<file path="config.mk">
export PLATFORM = ihp-sg13g2
export DESIGN_NAME = instr_fetch_unit
export DESIGN_NICKNAME = d
export VERILOG_FILES = /design/src/rtl/instr_fetch_unit.sv
export SDC_FILE = /design/constraint.sdc
export NUM_CORES = 1
export LEC_CHECK = 0
export ABC_AREA = 1
export BUFFER_PORTS_ARGS = -buffer_cell sg13g2_buf_2
export CORE_UTILIZATION = 63
export DETAILED_ROUTE_END_ITERATION = 8
export PLACE_DENSITY = 0.95
export SLEW_MARGIN = 20
export SYNTH_ARGS = -nofsm -noshare
export SYNTH_HDL_FRONTEND = slang
export SYNTH_SLANG_ARGS = --single-unit
</file>
<file path="constraint.sdc">
create_clock -name clk -period 7 [get_ports clk]
set_clock_uncertainty 0.2 [all_clocks]
set_input_delay 1.75 -clock clk [delete_from_list [all_inputs] [get_ports clk]]
set_output_delay 1.75 -clock clk [all_outputs]
set_load 0.1 [all_outputs]
</file>
<file path="src/rtl/instr_fetch_unit.sv">
// rtl/instr_fetch_unit.sv - instruction fetch stage with PC-tagged FIFO and redirect flush
// Optional statistics counters enabled by defining IFU_STATS_EN.
module instr_fetch_unit #(
    parameter int          DEPTH    = 4,
    parameter logic [31:0] RESET_PC = 32'h0000_0000
) (
    input  logic        clk,
    input  logic        rst,
    input  logic        redirect,
    input  logic [31:0] redirect_pc,
    output logic        imem_req,
    output logic [31:0] imem_addr,
    input  logic        imem_ack,
    input  logic [31:0] imem_rdata,
    output logic        out_valid,
    input  logic        out_ready,
    output logic [31:0] out_instr,
    output logic [31:0] out_pc
`ifdef IFU_STATS_EN
    ,
    output logic [31:0] stat_fetched,
    output logic [15:0] stat_flushed
`endif
);

    localparam int AW = $clog2(DEPTH);
    localparam int CW = AW + 1;

    typedef enum logic [1:0] {
        IDLE,
        WAIT,
        DROP
    } state_t;

    state_t        state, state_next;
    logic          req_next;
    logic [31:0]   addr_next;
    logic [31:0]   fetch_pc, fetch_pc_next;
    logic [31:0]   target;
    logic [31:0]   seq_pc;
    logic          handshake;
    logic          push;
    logic          pop;

    logic [31:0]   instr_mem [DEPTH];
    logic [31:0]   pc_mem    [DEPTH];
    logic [AW-1:0] wr_ptr;
    logic [AW-1:0] rd_ptr;
    logic [CW-1:0] count;
    logic [CW-1:0] count_if_push;

    assign target    = {redirect_pc[31:2], 2'b00};
    assign seq_pc    = imem_addr + 32'd4;
    assign handshake = imem_req && imem_ack;

    // A flush discards the whole buffer, so a pop in the flush cycle must not move rd_ptr.
    assign out_valid = (count != '0);
    assign pop       = out_valid && out_ready && !redirect;
    assign out_instr = out_valid ? instr_mem[rd_ptr] : 32'd0;
    assign out_pc    = out_valid ? pc_mem[rd_ptr] : 32'd0;

    assign count_if_push = count - CW'(pop) + CW'(1);

    always_comb begin
        state_next    = state;
        req_next      = imem_req;
        addr_next     = imem_addr;
        fetch_pc_next = fetch_pc;
        push          = 1'b0;
        case (state)
            IDLE: begin
                if (redirect) begin
                    fetch_pc_next = target;
                end else if (count < CW'(DEPTH)) begin
                    req_next   = 1'b1;
                    addr_next  = fetch_pc;
                    state_next = WAIT;
                end
            end
            WAIT: begin
                if (redirect) begin
                    fetch_pc_next = target;
                    if (handshake) begin
                        req_next   = 1'b0;
                        state_next = IDLE;
                    end else begin
                        state_next = DROP;
                    end
                end else if (handshake) begin
                    push          = 1'b1;
                    fetch_pc_next = seq_pc;
                    if (count_if_push < CW'(DEPTH)) begin
                        addr_next = seq_pc;
                    end else begin
                        req_next   = 1'b0;
                        state_next = IDLE;
                    end
                end
            end
            DROP: begin
                if (redirect) begin
                    fetch_pc_next = target;
                end
                if (handshake) begin
                    req_next   = 1'b0;
                    state_next = IDLE;
                end
            end
            default: begin
                req_next   = 1'b0;
                state_next = IDLE;
            end
        endcase
    end

    always_ff @(posedge clk) begin
        if (rst) begin
            state     <= IDLE;
            imem_req  <= 1'b0;
            imem_addr <= RESET_PC;
            fetch_pc  <= RESET_PC;
            count     <= '0;
            wr_ptr    <= '0;
            rd_ptr    <= '0;
        end else begin
            state     <= state_next;
            imem_req  <= req_next;
            imem_addr <= addr_next;
            fetch_pc  <= fetch_pc_next;
            if (redirect) begin
                count  <= '0;
                wr_ptr <= '0;
                rd_ptr <= '0;
            end else begin
                if (push) begin
                    wr_ptr <= wr_ptr + AW'(1);
                end
                if (pop) begin
                    rd_ptr <= rd_ptr + AW'(1);
                end
                count <= count + CW'(push) - CW'(pop);
            end
        end
    end

    always_ff @(posedge clk) begin
        if (push) begin
            instr_mem[wr_ptr] <= imem_rdata;
            pc_mem[wr_ptr]    <= imem_addr;
        end
    end

`ifdef IFU_STATS_EN
    always_ff @(posedge clk) begin
        if (rst) begin
            stat_fetched <= '0;
            stat_flushed <= '0;
        end else begin
            if (push && (stat_fetched != '1)) begin
                stat_fetched <= stat_fetched + 32'd1;
            end
            if (redirect && (stat_flushed != '1)) begin
                stat_flushed <= stat_flushed + 16'd1;
            end
        end
    end
`endif

endmodule

</file>
Word level (Yosys, flattened, before mapping):

Memories as Yosys holds them, arrays and structs flattened. A register that Yosys moved wholly into a read port is not among the register bits.
Index checks and enable logic that the tools add are counted.
Widths: inputs -> output; s select.

* flip-flop bits (word level): 74
* bits in writable memories: 256
* output and inout port bits: 98
* word-level logic and storage cells: 79
* memories kept: 2

* $add $sub $neg: 7
* order comparisons: 2
* equal/unequal tests: 11
* muxes and demuxes: 36
* reductions and logical operators: 14

Memory list
* instr_mem: words 4, bits a word 32, rd ports 1, clocked after Yosys merged registers in 1, wr ports 1, RTL line 45 `logic [31:0] instr_mem [DEPTH];`
* pc_mem: words 4, bits a word 32, rd ports 1, clocked after Yosys merged registers in 1, wr ports 1, RTL line 46 `logic [31:0] pc_mem [DEPTH];`

Operators by type and width (number)
* $mux 32: 10
* $pmux 32 s2: 2
* $add 32x3->32 const B: 1
* $mux 2: 11
* $ne 2x2->1 const B: 6
* $mux 1: 11
* $lt 3x3->1 const B: 2
* $ne 3x3->1 const B: 2
* $pmux 2 s3: 1
* $reduce_and 6->1: 1
* $sub 3x1->3: 2
* $reduce_and 5->1: 1
* $add 2x1->2 const B: 2
* $reduce_and 4->1: 1
* $reduce_bool 2->1: 2
* $reduce_or 2->1: 2
* $add 3x1->3: 1
* $add 3x1->3 const B: 1
* $logic_and 1x1->1: 3
* $pmux 1 s3: 1
* $reduce_and 3->1: 1
* $reduce_bool 3->1: 1
* $eq 2x1->1 const B: 1
* $eq 2x2->1 const B: 1
* 3 further kinds: 3

Depth between registers and ports, before layout:

* depth in word-level cells: 10
* depth in mapped cells: 17
* gate-level depth less buffers: 15

Worst setup path after synthesis:

Ideal clock, no wire load.

* kind: input-to-reg
* start: in redirect
* end: reg imem_addr[31]
* library setup time: 0.124 ns
* data arrival time: 2.939 ns
* required time: 6.676 ns
* setup slack: 3.737 ns
* stages: 15
* buffers on the path: 3
* cell sequence: inv_1 a21oi_1 nor2b_1 a21oi_1 nand2_1 nand3_1 nor2b_1 inv_1 nand2_1 nand2_1 buf_1 buf_1 buf_1 nand2_1 a21oi_2

* word-level cells in the longest chain between the ends: 7
* elaborated cells between the ends (all ways): 9
* those cells by class: add/sub (2); order compare (1); eq/ne (3); reduce/logical (3)

Ends and longest elaborated chain
* from (decl): RTL line 9 `input logic redirect,`
* $logic_not 1->1: RTL line 58 `assign pop = out_valid && out_ready && !redirect;`
* $logic_and 1x1->1: RTL line 58
* $sub 3x1->3: RTL line 62 `assign count_if_push = count - CW'(pop) + CW'(1);`
* $add 3x1->3: RTL line 62
* $lt 3x3->1: RTL line 92 `if (count_if_push < CW'(DEPTH)) begin`
* $ne 2x2->1 (no source line)
* $reduce_and 6->1 (no source line) (*)
* to (signal assigned): RTL line 128 `imem_addr <= addr_next;`
* to (decl): RTL line 12 `output logic [31:0] imem_addr,`

Mark *: on every way between the ends. The rest lies on a longest branch, timed or not.
A chain may end at the register's enable or synchronous reset.

==> results_dict.tcl <==
set metrics [dict create \
    die_w_microns 251 \
    antenna_found_initial 0 \
    cts_hold_buf 0 \
    grt_pass1_wl_microns 100000 \
    first_pass_iters 5 \
    timing.fmax_ghz 0.231 \
    yosysUniqueCellTypes 26 \
    initial_core_util_pct 64.3 \
    critPathBufInv 8 \
    die_h_microns 251 \
    synthFlopType "dfrbpq_1" \
    grt_max_degree 9 \
    crit_type "flop to output pin" \
    worstPathCellList "inv_1 -> buf_1 -> buf_1 -> buf_1 -> buf_1 -> buf_1 -> buf_1 -> a21oi_1 -> o21ai_1 -> a21oi_1 -> buf_2" \
    grt_overflow 0 \
    syn_avg_cell_area_sq_um 15.4 \
    h-tree-depth 3 \
    synth_mux_area_share_pct 0 \
    drv_fanout 0 \
    synth_top_area_share_pct 55.4 \
    p_per_area_nw_per_um2 157 \
    period_share_pct 61.9 \
    vias_per_cell 6.16 \
    syn_area_sq_um 29300 \
    clk_path_buf_depth 3 \
    report.final.setup_viol 0 \
    dp_hpwl_microns 44900 \
    drive_gt1_share_pct 9.71 \
    p_total_mw 5.66 \
    gp_congestion 0.546 \
    hold_viol_final 0 \
    root_buffer "buf_8" \
    clk_transition_reported_paths_ns 0.03 \
    ys_seq_elements 332 \
    p_leak_nw 876 \
    cp_slowest_cell "dfrbpq_1" \
    end_kind "output pin" \
    synthTopCellsByArea "dfrbpq_1, o21ai_1, nand2_1" \
    nets 2578 \
    cts_setup_buffers 0 \
    status "complete, no violations" \
    cp_top_family "buffers and inverters" \
    cp.required_ns 5.05 \
    ys_seq_area_share_pct 55.4 \
    syn_inst 1909 \
    num_vias 15496 \
    grt.total_usage_pct 13.2 \
    cap_violations 0 \
    cts.sinks 332 \
    yosysWarnings 1 \
    totalWireLength_microns 64500 \
    drc 0 \
    synthXorXnorAreaFrac_pct 0.940 \
    die_area_sq_um 62900 \
    yosys.area_share.simple_pct 16.5 \
    grt_setup_unrepaired "no" \
    startpoint_type "flop" \
    area_growth_pct 22.6 \
    worst_path_most_repeated_cell "buf_1" \
    tap_cells 0 \
    yosys.area.top_type "dfrbpq_1" \
    synth_compound_area_share_pct 20.2 \
    ir_drop_uv 3000 \
    rows 56 \
    yosysMostFrequentCell "o21ai_1" \
    cp.arrival_ns 2.38 \
    routedWlPerCell_microns 25.7 \
    pin_count 167 \
    setup_tns_ns 0 \
    critPathMaxStageDelay_ns 0.22 \
    ant_nets 0 \
    fin_crit_ns 4.33 \
    grt_pass1_vias 14874 \
    antennaDiodeCount 0 \
    clock_latency_ns 0.32 \
    worst_slew_pin_slew_ns 0.552 \
    cts_tree "built" \
    synth_comb_area_leader "compound AO/OA/AOI/OAI gates" \
    io_buffers 164 \
    fp.coreArea_sq_um 45600 \
    relSlewSlack_pct 78.0 \
    ctsResizeCount 0 \
    ys_top_cells_by_count "o21ai_1, dfrbpq_1, nand2_1, a21oi_1, inv_1" \
    critPathMaxFanout 8 \
    slew_violations 0 \
    min_path_type "flop to flop" \
    cts_buffers 51 \
    drtIter0Drc 1361 \
]
## metrics by stage
step	hold slack, ns	utilization (%)	instances	cell area (sq um)	setup slack, ns
final	0.0841	78.9	2514	36000	2.67
after global routing	0.0955	78.9	2514	36000	2.47
after CTS	0.0869	78.9	2514	36000	2.68
after detailed placement	0.0786	73.6	2456	33600	2.82
after global placement	0.0749	73.6	2456	33600	2.97
after floorplan	0.0657	-	2240	31800	3.74
## final timing paths
| kind | slack [ns] | to | startpoint | cells past startpoint |
|---|---|---|---|---|
| min reg2reg | 0.08 | instr_mem[1][29]$_DFFE_PP_ | instr_mem[1][29]$_DFFE_PP_ | 2 |
| max | 2.67 | out_instr[21] | flop | 11 |
| min | 0.08 | instr_mem[1][29]$_DFFE_PP_ | instr_mem[1][29]$_DFFE_PP_ | 2 |
| max reg2reg | 3.34 | fetch_pc[31]$_SDFFE_PP0P_ | imem_addr[2]$_SDFFE_PP0P_ | 16 |
## routing by layer
metal   part of all wire, %  global-route usage [%]  vias up  wire [microns]
Metal1                    -                       -     7446               -
Metal2                   52                    34.8     7140           33400
Metal3                   40                    19.0      902           26100
Metal4                  7.8                   0.640        8            5010
Metal5                0.039                       0        -              25
## registers in the layout, indices dropped and copies added, names as in the netlist, named ones only
signal / flops
rd_ptr: 2
imem_req: 1
pc_mem: 128
state: 2
instr_mem: 128
count: 3
wr_ptr: 2
imem_addr: 32
fetch_pc: 32
## cell families (layout without fill, tap and decap cells)
| kind of cell | Yosys count | after routing |
|---|---|---|
| flops | 332 | 332 |
| other cells | 1 | 332 |
| simple gates | 595 | 595 |
| compound gates | 640 | 640 |
| xor+xnor | 19 | 19 |
| buf+inv | 322 | 596 |
## area by class of cell
type                            instances  area (sq um)
Sequential cell                       332         16300
Multi-Input combinational cell       1254         11000
Fill cell                            1622          9630
Timing Repair Buffer                  360          2910
Tie cell                              332          2410
Clock buffer                           57          2390
Inverter                              178           987
Clock inverter                          1          10.9
## worst reg2reg max path: cells and delay by family (launching register included)
kind / cells / stage delay (ns)
and+or+nand+nor: 14 / 2.81
DFF: 1 / 0.27
AOI/OAI and AO/OA: 1 / 0.06
buffers and inverters: 1 / 0.22
## power breakdown
part	total (mW)	switching, mW	internal (mW)
clock	1.65	0.567	1.09
sequential	3.05	0.123	2.93
combinational	0.957	0.694	0.262
total	5.66	1.38	4.28
## placed cells by master, fill, tap and decap left out, types with 3 or more instances in the layout
master,count
nand3_1,77
buf_2,164
a221oi_1,17
buf_1,196
inv_2,10
nand4_1,5
nand2b_1,129
a21oi_1,244
inv_1,168
nor3_2,5
tiehi,332
nor2b_1,15
and2_1,5
xor2_1,3
xnor2_1,16
buf_16,48
dfrbpq_1,332
nor2_1,16
nor3_1,7
nand2_1,330
buf_8,9
nand2_2,4
o21ai_1,375
Note: power is estimated with default switching activity, not from simulation.
